--- src/rtl/axi_rd_arb_pkg.sv ---
`default_nettype none
// ============================================================================
//  Module      : axi_rd_arb_pkg
//  Description : Shared types and constants for the two-master AXI4 read
//                arbiter (FSM state encoding, held AR request, burst codes).
//  Revision    : 1.0 - initial release
// ============================================================================
package axi_rd_arb_pkg;

    // Arbiter FSM states
    typedef enum logic [1:0] {
        IDLE = 2'd0,
        ADDR = 2'd1,
        DATA = 2'd2
    } state_e;

    // Width of the address held in ar_req_t; must be at least the top ADDR_W
    localparam int AR_ADDR_W = 32;

    // AXI4 burst type encodings
    localparam logic [1:0] AXI_BURST_FIXED = 2'b00;
    localparam logic [1:0] AXI_BURST_INCR  = 2'b01;
    localparam logic [1:0] AXI_BURST_WRAP  = 2'b10;

    // AR channel fields captured from the winning master
    typedef struct packed {
        logic [AR_ADDR_W-1:0] addr;
        logic [7:0]           len;
        logic [2:0]           size;
        logic [1:0]           burst;
    } ar_req_t;

endpackage : axi_rd_arb_pkg
`default_nettype wire

--- src/rtl/axi_rd_arb_pick.sv ---
`default_nettype none
// ============================================================================
//  Module      : axi_rd_arb_pick
//  Description : Combinational two-way pick. Returns a one-hot winner from
//                the request vector using either fixed m0 priority with a
//                starvation override, or round-robin on a pointer.
//  Revision    : 1.0 - initial release
// ============================================================================
module axi_rd_arb_pick (
    input  logic [1:0] req,      // {m1, m0} pending AR requests
    input  logic       prio_m0,  // 1: m0 priority mode, 0: round-robin
    input  logic       starve,   // m1 has waited the maximum number of grants
    input  logic       rr_ptr,   // round-robin preference: 0 = m0, 1 = m1
    output logic [1:0] gnt       // one-hot winner, zero when nothing pending
);

    // Resolve the winner; contention is the only case needing a policy
    always_comb begin
        gnt = 2'b00;
        case (req)
            2'b01:   gnt = 2'b01;
            2'b10:   gnt = 2'b10;
            2'b11: begin
                if (prio_m0) begin
                    gnt = starve ? 2'b10 : 2'b01;
                end else begin
                    gnt = rr_ptr ? 2'b10 : 2'b01;
                end
            end
            default: gnt = 2'b00;
        endcase
    end

endmodule : axi_rd_arb_pick
`default_nettype wire

--- src/rtl/axi_rd_arbiter.sv ---
`default_nettype none
// ============================================================================
//  Module      : axi_rd_arbiter
//  Description : Two-master AXI4 read-channel arbiter in front of a single
//                read-only framebuffer slave. One transaction outstanding at
//                a time. m0 = video scanout, m1 = CPU/bus bridge.
//                Optional macro AXI_RD_ARB_PERFCNT_EN adds grant and stall
//                performance counters.
//  Revision    : 1.0 - initial release
// ============================================================================
module axi_rd_arbiter
    import axi_rd_arb_pkg::*;
#(
    parameter int ADDR_W   = 32,
    parameter int DATA_W   = 32,
    parameter int PRIO_M0  = 1,
    parameter int MAX_WAIT = 4
) (
    input  logic              clk_i,
    input  logic              rst_ni,
    // master 0
    input  logic              m0_axi_arvalid,
    output logic              m0_axi_arready,
    input  logic [ADDR_W-1:0] m0_axi_araddr,
    input  logic [7:0]        m0_axi_arlen,
    input  logic [2:0]        m0_axi_arsize,
    input  logic [1:0]        m0_axi_arburst,
    output logic              m0_axi_rvalid,
    input  logic              m0_axi_rready,
    output logic              m0_axi_rlast,
    output logic [DATA_W-1:0] m0_axi_rdata,
    output logic [1:0]        m0_axi_rresp,
    // master 1
    input  logic              m1_axi_arvalid,
    output logic              m1_axi_arready,
    input  logic [ADDR_W-1:0] m1_axi_araddr,
    input  logic [7:0]        m1_axi_arlen,
    input  logic [2:0]        m1_axi_arsize,
    input  logic [1:0]        m1_axi_arburst,
    output logic              m1_axi_rvalid,
    input  logic              m1_axi_rready,
    output logic              m1_axi_rlast,
    output logic [DATA_W-1:0] m1_axi_rdata,
    output logic [1:0]        m1_axi_rresp,
    // slave
    output logic              s_axi_arvalid,
    output logic [ADDR_W-1:0] s_axi_araddr,
    output logic [7:0]        s_axi_arlen,
    output logic [2:0]        s_axi_arsize,
    output logic [1:0]        s_axi_arburst,
    input  logic              s_axi_arready,
    input  logic              s_axi_rvalid,
    input  logic              s_axi_rlast,
    input  logic [DATA_W-1:0] s_axi_rdata,
    input  logic [1:0]        s_axi_rresp,
    output logic              s_axi_rready,
    // observe
    output logic [1:0]        grant_o
`ifdef AXI_RD_ARB_PERFCNT_EN
    ,
    output logic [31:0]       perf_gnt0_o,
    output logic [31:0]       perf_gnt1_o,
    output logic [31:0]       perf_stall_o
`endif
);

    localparam logic [1:0] S_IDLE = IDLE;
    localparam logic [1:0] S_ADDR = ADDR;
    localparam logic [1:0] S_DATA = DATA;

    localparam logic           PRIO_EN  = (PRIO_M0 != 0);
    localparam int             CNT_W    = (MAX_WAIT < 1) ? 1 : $clog2(MAX_WAIT + 1);
    localparam logic [CNT_W-1:0] WAIT_MAX = CNT_W'(MAX_WAIT);

    logic [1:0]       state_q;
    logic [1:0]       grant_q;
    ar_req_t          hold_q;
    ar_req_t          sel_req;
    logic [CNT_W-1:0] waitcnt_q;
    logic             rr_ptr_q;
    logic [1:0]       req;
    logic [1:0]       pick_gnt;
    logic             starve;
    logic             arb_fire;
    logic             ar_hs;
    logic             r_done;

    assign req      = {m1_axi_arvalid, m0_axi_arvalid};
    assign starve   = (waitcnt_q == WAIT_MAX);
    assign arb_fire = (state_q == S_IDLE) && (|req);
    assign ar_hs    = (state_q == S_ADDR) && s_axi_arready;
    assign r_done   = (state_q == S_DATA) && s_axi_rvalid && s_axi_rready && s_axi_rlast;

    axi_rd_arb_pick u_pick (
        .req     (req),
        .prio_m0 (PRIO_EN),
        .starve  (starve),
        .rr_ptr  (rr_ptr_q),
        .gnt     (pick_gnt)
    );

    // Select the AR fields of the master the picker chose
    always_comb begin
        sel_req       = '0;
        sel_req.addr  = AR_ADDR_W'(pick_gnt[1] ? m1_axi_araddr : m0_axi_araddr);
        sel_req.len   = pick_gnt[1] ? m1_axi_arlen   : m0_axi_arlen;
        sel_req.size  = pick_gnt[1] ? m1_axi_arsize  : m0_axi_arsize;
        sel_req.burst = pick_gnt[1] ? m1_axi_arburst : m0_axi_arburst;
    end

    // Main FSM: registered grant in IDLE, address hand-off, data pass-through
    always_ff @(posedge clk_i or negedge rst_ni) begin
        if (!rst_ni) begin
            state_q <= S_IDLE;
            grant_q <= 2'b00;
            hold_q  <= '0;
        end else begin
            case (state_q)
                S_IDLE: begin
                    if (arb_fire) begin
                        state_q <= S_ADDR;
                        grant_q <= pick_gnt;
                        hold_q  <= sel_req;
                    end
                end
                S_ADDR: begin
                    if (ar_hs) begin
                        state_q <= S_DATA;
                    end
                end
                S_DATA: begin
                    // Returning to IDLE here forces one idle cycle before the next AR
                    if (r_done) begin
                        state_q <= S_IDLE;
                        grant_q <= 2'b00;
                    end
                end
                default: begin
                    state_q <= S_IDLE;
                    grant_q <= 2'b00;
                end
            endcase
        end
    end

    // Fairness state: starvation counter for m1 and round-robin pointer
    always_ff @(posedge clk_i or negedge rst_ni) begin
        if (!rst_ni) begin
            waitcnt_q <= '0;
            rr_ptr_q  <= 1'b0;
        end else if (arb_fire) begin
            // After an m0 grant prefer m1 next, and vice versa
            rr_ptr_q <= pick_gnt[0];
            if (pick_gnt[1]) begin
                waitcnt_q <= '0;
            end else if (m1_axi_arvalid && (waitcnt_q != WAIT_MAX)) begin
                waitcnt_q <= waitcnt_q + 1'b1;
            end
        end
    end

    // Slave AR channel driven from the holding register
    assign s_axi_arvalid  = (state_q == S_ADDR);
    assign s_axi_araddr   = ADDR_W'(hold_q.addr);
    assign s_axi_arlen    = hold_q.len;
    assign s_axi_arsize   = hold_q.size;
    assign s_axi_arburst  = hold_q.burst;

    // Master arready mirrors the slave handshake for the owner only
    assign m0_axi_arready = ar_hs && grant_q[0];
    assign m1_axi_arready = ar_hs && grant_q[1];

    // R channel: ready from owner, valid to owner only, payload broadcast
    assign s_axi_rready   = (state_q == S_DATA) &&
                            ((grant_q[0] && m0_axi_rready) || (grant_q[1] && m1_axi_rready));
    assign m0_axi_rvalid  = (state_q == S_DATA) && grant_q[0] && s_axi_rvalid;
    assign m1_axi_rvalid  = (state_q == S_DATA) && grant_q[1] && s_axi_rvalid;
    assign m0_axi_rlast   = s_axi_rlast;
    assign m1_axi_rlast   = s_axi_rlast;
    assign m0_axi_rdata   = s_axi_rdata;
    assign m1_axi_rdata   = s_axi_rdata;
    assign m0_axi_rresp   = s_axi_rresp;
    assign m1_axi_rresp   = s_axi_rresp;

    assign grant_o        = grant_q;

`ifdef AXI_RD_ARB_PERFCNT_EN
    logic [31:0] perf_gnt0_q;
    logic [31:0] perf_gnt1_q;
    logic [31:0] perf_stall_q;
    logic [1:0]  stall_vec;

    // A master stalls when it requests but neither owns nor is being granted
    always_comb begin
        stall_vec = req & ~grant_q & ~(arb_fire ? pick_gnt : 2'b00);
    end

    // Free-running wrapping counters of grants and stalled request cycles
    always_ff @(posedge clk_i or negedge rst_ni) begin
        if (!rst_ni) begin
            perf_gnt0_q  <= '0;
            perf_gnt1_q  <= '0;
            perf_stall_q <= '0;
        end else begin
            if (arb_fire) begin
                perf_gnt0_q <= perf_gnt0_q + {31'b0, pick_gnt[0]};
                perf_gnt1_q <= perf_gnt1_q + {31'b0, pick_gnt[1]};
            end
            perf_stall_q <= perf_stall_q + {31'b0, stall_vec[0]} + {31'b0, stall_vec[1]};
        end
    end

    assign perf_gnt0_o  = perf_gnt0_q;
    assign perf_gnt1_o  = perf_gnt1_q;
    assign perf_stall_o = perf_stall_q;
`endif

endmodule : axi_rd_arbiter
`default_nettype wire

--- config.mk ---
export PLATFORM = asap7
export DESIGN_NAME = axi_rd_arbiter
export DESIGN_NICKNAME = d
export VERILOG_FILES = /design/src/rtl/axi_rd_arb_pkg.sv /design/src/rtl/axi_rd_arb_pick.sv /design/src/rtl/axi_rd_arbiter.sv
export SDC_FILE = /design/constraint.sdc
export NUM_CORES = 1
export LEC_CHECK = 0
export ABC_AREA = 1
export BUFFER_PORTS_ARGS = -buffer_cell BUFx4_ASAP7_75t_R
export CAP_MARGIN = 20
export CORE_AREA = 1.2 1.2 12.8 13
export CORNER = BC
export DETAILED_ROUTE_END_ITERATION = 10
export DIE_AREA = 0 0 14 14.2
export PLACE_DENSITY_LB_ADDON = 0.12
export SETUP_SLACK_MARGIN = 50.0
export SYNTH_ARGS = -nofsm -noshare
export SYNTH_HDL_FRONTEND = slang
export SYNTH_SLANG_ARGS = --single-unit
export TNS_END_PERCENT = 1
--- constraint.sdc ---
# times in ps, capacitances in fF
create_clock -name clk_i -period 479 [get_ports clk_i]
set_input_delay 47.9 -clock clk_i [delete_from_list [all_inputs] [get_ports clk_i]]
set_output_delay 47.9 -clock clk_i [all_outputs]
set_load 0.5 [all_outputs]
Word-level counts from Yosys, hierarchy flattened
Index checks and enable logic that the tools add are counted.
{"block": "word_totals", "output_inout_bits": 123, "register_bits": 52, "memories": 0, "mem_bits_rw": 0, "word_cells": 56, "latch_bits": 0, "rom_bits": 0}
{"block": "op_classes", "div": 0, "order_cmp": 0, "n_mul": 0, "addsub": 1, "eq_ne": 10, "reduce_logical": 23, "shift": 0, "bitwise": 1, "n_mux": 14}
{"operator": "32-bit 2-to-1 mux", "n": 1}
{"operator": "2-bit case mux with 3 select lines", "n": 3}
{"operator": "1-bit logical AND", "n": 15}
{"operator": "2-bit 2-to-1 mux", "n": 6}
{"operator": "3-bit 2-to-1 mux", "n": 3}
{"operator": "8-bit 2-to-1 mux", "n": 1}
{"operator": "2-bit == test, second input constant", "n": 3}
{"operator": "3-bit AND reduction", "n": 2}
{"operator": "2-bit by 1-bit == test with 1-bit output, second input constant", "n": 2}
{"operator": "2-bit inequality test, second input constant", "n": 2}
{"operator": "2-bit AND reduction", "n": 2}
{"operator": "3-bit by 1-bit adder with 3-bit output, second input constant", "n": 1}
{"operator": "3-bit == test, second input constant", "n": 1}
{"operator": "3-bit inequality test, second input constant", "n": 1}
{"operator": "2-bit zero test", "n": 1}
{"operator": "2-bit by 1-bit inequality test with 1-bit output, second input constant", "n": 1}
{"operator": "2-bit nonzero test", "n": 1}
{"operator": "2-bit OR reduction", "n": 1}
{"operator": "1-bit logical OR", "n": 1}
{"operator": "1-bit inverter", "n": 1}

Depth between registers and ports, before layout
{"block": "logic_depth", "ltp_word": 7, "mapped_depth": 7, "depth_no_buf": 6}

Modules after synthesis
From an unflattened synthesis, not the netlist that was laid out.
{"block": "unflattened", "cells_unflattened": 442, "area_unflattened_um2": 51.744}
{"mod": "axi_rd_arbiter", "cells_per_inst": 431, "n_inst": 1, "seq_area_each_um2": 20.091, "area_each_um2": 50.782}
{"mod": "axi_rd_arb_pick", "cells_per_inst": 11, "n_inst": 1, "seq_area_each_um2": 0.000, "area_each_um2": 0.962}

Worst setup path after synthesis
No wires, ideal clock.
{"block": "synth_timing", "path_type": "register to output", "startpoint": "register state_q[1]", "endpoint": "output m0_axi_arready", "required_time_ps": 431.1, "stages_incl_launch_ff": 5, "path_slack_ps": 309.5, "t_arrival_ps": 121.6, "n_path_buf": 0, "path_cell_list": "DFFASRHQNx1 > INVx1 > NOR2x1 > NAND2x1 > NOR2x1"}
{"block": "synth_via", "elab_chain_len": 3}
{"item": "start: declaration", "line_no": "axi_rd_arbiter.sv:75", "rtl": "logic [1:0] state_q;"}
{"item": "start signal: assignment", "line_no": "axi_rd_arbiter.sv:114", "rtl": "state_q <= S_IDLE;"}
{"item": "start signal: assignment", "line_no": "axi_rd_arbiter.sv:121", "rtl": "state_q <= S_ADDR;"}
{"item": "start signal: assignment", "line_no": "axi_rd_arbiter.sv:128", "rtl": "state_q <= S_DATA;"}
{"item": "2-bit by 1-bit == test with 1-bit output"}
{"item": "net s_axi_arvalid", "line_no": "axi_rd_arbiter.sv:46", "rtl": "output logic s_axi_arvalid,"}
{"item": "1-bit logical AND", "line_no": "axi_rd_arbiter.sv:91", "rtl": "assign ar_hs = (state_q == S_ADDR) && s_axi_arready;"}
{"item": "1-bit logical AND", "line_no": "axi_rd_arbiter.sv:170", "rtl": "assign m0_axi_arready = ar_hs && grant_q[0];"}
{"item": "end: declaration", "line_no": "axi_rd_arbiter.sv:23", "rtl": "output logic m0_axi_arready,"}
The timed path passes the listed nets, and every way through them passes these cells.

Worst setup path in the final report
{"block": "layout_timing", "startpoint": "register state_q[0]", "endpoint": "register hold_q, in the netlist s_axi_araddr[21]"}
{"block": "layout_via", "elab_chain_len": 3}
{"item": "2-bit zero test (*)", "line_no": "axi_rd_arbiter.sv:90, axi_rd_arbiter.sv:118"}
{"item": "1-bit logical AND", "line_no": "axi_rd_arbiter.sv:90", "rtl": "assign arb_fire = (state_q == S_IDLE) && (|req);"}
{"item": "2-bit AND reduction (no line) (*)"}
{"item": "end signal: assignment", "line_no": "axi_rd_arbiter.sv:123", "rtl": "hold_q <= sel_req;"}
{"item": "end: declaration", "line_no": "axi_rd_arbiter.sv:77", "rtl": "ar_req_t hold_q;"}
Every way passes the cells marked *; elsewhere a longest branch is shown, timed or not.
A chain may end at the register's enable or synchronous reset.

==> results.toml <==
[outcome]
status = "finished clean"

[sta]
min_period_ps = 297
rsz0062_at_grt = "no"
fin_skew_ps = 2.45
relSlewSlack_pct = 50.5
hold_viol = 0
fmax_mhz = 3370
setup_tns_ps = 0
setup-violations-final = 0
finalMaxSlewViolations = 0
period_share_pct = 61.9
tightestPinTransition_ps = 158

[synthesis]
synthArstFlopShare_pct = 100
ys_types = 21
netlist_top_cells_count = "OAI21x1 (95), BUFx2 (74), NAND2x1 (55)"
synth.area.top_cells = "DFFASRHQNx1 (38%), OAI21x1 (21%), BUFx2 (10%), NAND2x1 (9.2%), NOR2x1 (8.8%)"
synthCells = 414
yosys_most_used_dff = "DFFASRHQNx1"
ys_seq_elements = 52
avgSynthCellArea_um2 = 0.127
seq_area_frac_synth_pct = 37.6
synth_top_area_cell = "DFFASRHQNx1"
syn-cell-area_um2 = 52.4
synth.most_common_cell = "OAI21x1"
synth_top_area_share_pct = 37.6
yosys_warnings = 1

[clock_tree]
htree_levels = 2
cts_tree = "done"
clkLatencyLatePin_ps = 44
clock_path_buffers = 2
cts_hold_repair.buffers = 0
cts_buffers = 5
post-cts-setup-buffers = 0
cts.sinks = 52
ctsRootBufferMaster = "BUFx4"
ctsResizeCount = 0
path_clk_slew_ps = 20

[final_layout]
fill_cells = 781
design_area_um2 = 65.8
layout-drive-gt1-share_pct = 31.5
nets = 672
utilization_pct = 49.1
area_delta_synth_final_pct = 25.6
antennaDiodeCount = 0
multi_input_area_um2 = 22.2
regArea_um2 = 19.7

[worst_setup_path]
worstPathRequired_ps = 512
cp-end-kind = "flip-flop"
cp_cell_sequence = "NAND2x2 -> NOR2x2 -> INVx3 -> NAND2x1 -> OAI21x1"
cp.arrival_ps = 329
worst_path_max_delay_cell = "INVx3"
cp_max_fo = 45
slowest_delay_ps = 92
worstSetupPathType = "reg -> reg"
cp-start-kind = "flip-flop"

[floorplanning]
row_count = 43
die_h_um = 14.2
die-area_um2 = 199
die_w_um = 14
coreArea_um2 = 134
start_util_pct = 39.1
pin_count = 256

[place]
gp_congestion = 0.526
port_buffers = 153
dp_hpwl_um = 902
place_area_um2 = 65.0

[routing]
ant_nets = 0
drc = 0
drt_iter0_drc = 46
routedWlPerCell_um = 1.94
drt_wl_total_mm = 1.22
vias = 3759
routed_via_density = 6.00
drtPass1Iterations = 3

[power_and_ir_drop]
p_sw_share_pct = 40.2
p_int_uw = 617
combPwrFrac_pct = 60.2
leakage_nw = 31.9
ir_worst_vdd_mv = 3.45
power_frac_clock_pct = 8.9
p_seq_share_pct = 30.9
p_per_area_nw_per_um2 = 15700
switchingPower_uw = 415

[global_routing]
grt_pass1_vias = 3905
grt_pass1_wl_mm = 1.89
grt_use_total_pct = 7.61
top_usage_layer = "M2"
use_m3_pct = 15.0
grtUsagem4_pct = 3.29
grt_max_degree = 53
grt_use_m2_pct = 15.5
overflow = 0

[flow_run]
maxCapViolCount = 0

[min_path]
min_path_type = "in -> async"
==> layer usage <==
layer / routed length (um) / part of all wire (%)
M4: 113 / 9.3
M6: 4 / 0.33
M7: 0 / 0
M2: 436 / 36
M3: 562 / 46
M5: 100 / 8.2
==> layout make-up <==
cell class                      count  area share (%)
Clock buffer                        8            1.26
Inverter                           55            3.76
Multi-Input combinational cell    218            33.8
Sequential cell                    52            29.9
Tap cell                           86            3.81
Tie cell                           52            3.45
Timing Repair Buffer              155            24.0
==> final timing paths <==
check	end	start	depth (start not counted)	slack, ps
setup / recovery	s_axi_araddr[21]	state_q[0]	5	182
hold / removal	s_axi_araddr[10]	rst_ni	1	12
setup reg to reg	s_axi_araddr[21]	state_q[0]	5	182
hold reg to reg	s_axi_araddr[1]	s_axi_araddr[1]	3	49
max in group asynchronous	waitcnt_q[1]	rst_ni	1	427
min in group clk_i	s_axi_arlen[7]	m0_axi_arlen[7]	3	19
==> flip-flops by register name, summed over array words and instances, names as in the netlist <==
| signal | count |
|---|---|
| s_axi_araddr | 32 |
| s_axi_arlen | 8 |
| s_axi_arsize | 3 |
| waitcnt_q | 3 |
| grant_o | 2 |
| s_axi_arburst | 2 |
| state_q | 2 |
==> cells in the final DEF, fill, tap and decap left out <==
cell type	Yosys	routed
TIEHIx1	1	52
OA21x2	1	1
AND4x1	2	2
DFFASRHQNx1	52	52
INVx1	53	53
BUFx2	74	2
BUFx8	0	1
INVx4	1	1
NOR2x1	53	53
NAND2x1	55	55
AO21x1	2	2
BUFx4	0	158
NAND2x2	3	3
AO22x1	1	1
AND3x1	2	2
BUFx3	0	2
NOR2x2	1	1
INVx3	1	1
AOI21x1	3	3
OAI21x1	95	95
==> worst max-delay path: cells and delay by family (launching register included) <==
kind	cells	cell delay [ps]
AOI/OAI and AO/OA	1	9
buffers and inverters	1	92
DFF	1	64
and+or+nand+nor	3	97
==> through the flow <==
stage	hold WS [ps]	setup WS, ps	cells	total power [mW]
after CTS	17.1	185	626	1.04
after floorplan	31.0	309	465	0.757
after detailed placement	49.1	184	618	0.951
after global routing	16.9	169	626	1.08
final	11.6	182	626	1.03
after global placement	49.2	183	618	0.946
==> cell families (layout without fill, tap and decap cells) <==
| group | Yosys count | in the layout | synth area share, % |
|---|---|---|---|
| flip-flops | 52 | 52 | 37.6 |
| other | 1 | 52 | 0.0834 |
| AO/OA/AOI/OAI | 102 | 102 | 22.6 |
| buffers and inverters | 143 | 218 | 19.9 |
| AND/OR/NAND/NOR | 116 | 116 | 19.9 |
==> power groups by stage <==
stage / clock network, mW / registers (mW) / logic [mW]
after floorplan: 0 / 0.321 / 0.435
after global placement: 0 / 0.325 / 0.621
after detailed placement: 0 / 0.324 / 0.627
after CTS: 0.0943 / 0.319 / 0.629
after global routing: 0.0990 / 0.323 / 0.657
final: 0.0913 / 0.319 / 0.621
Power figures use the tool's default switching activity.
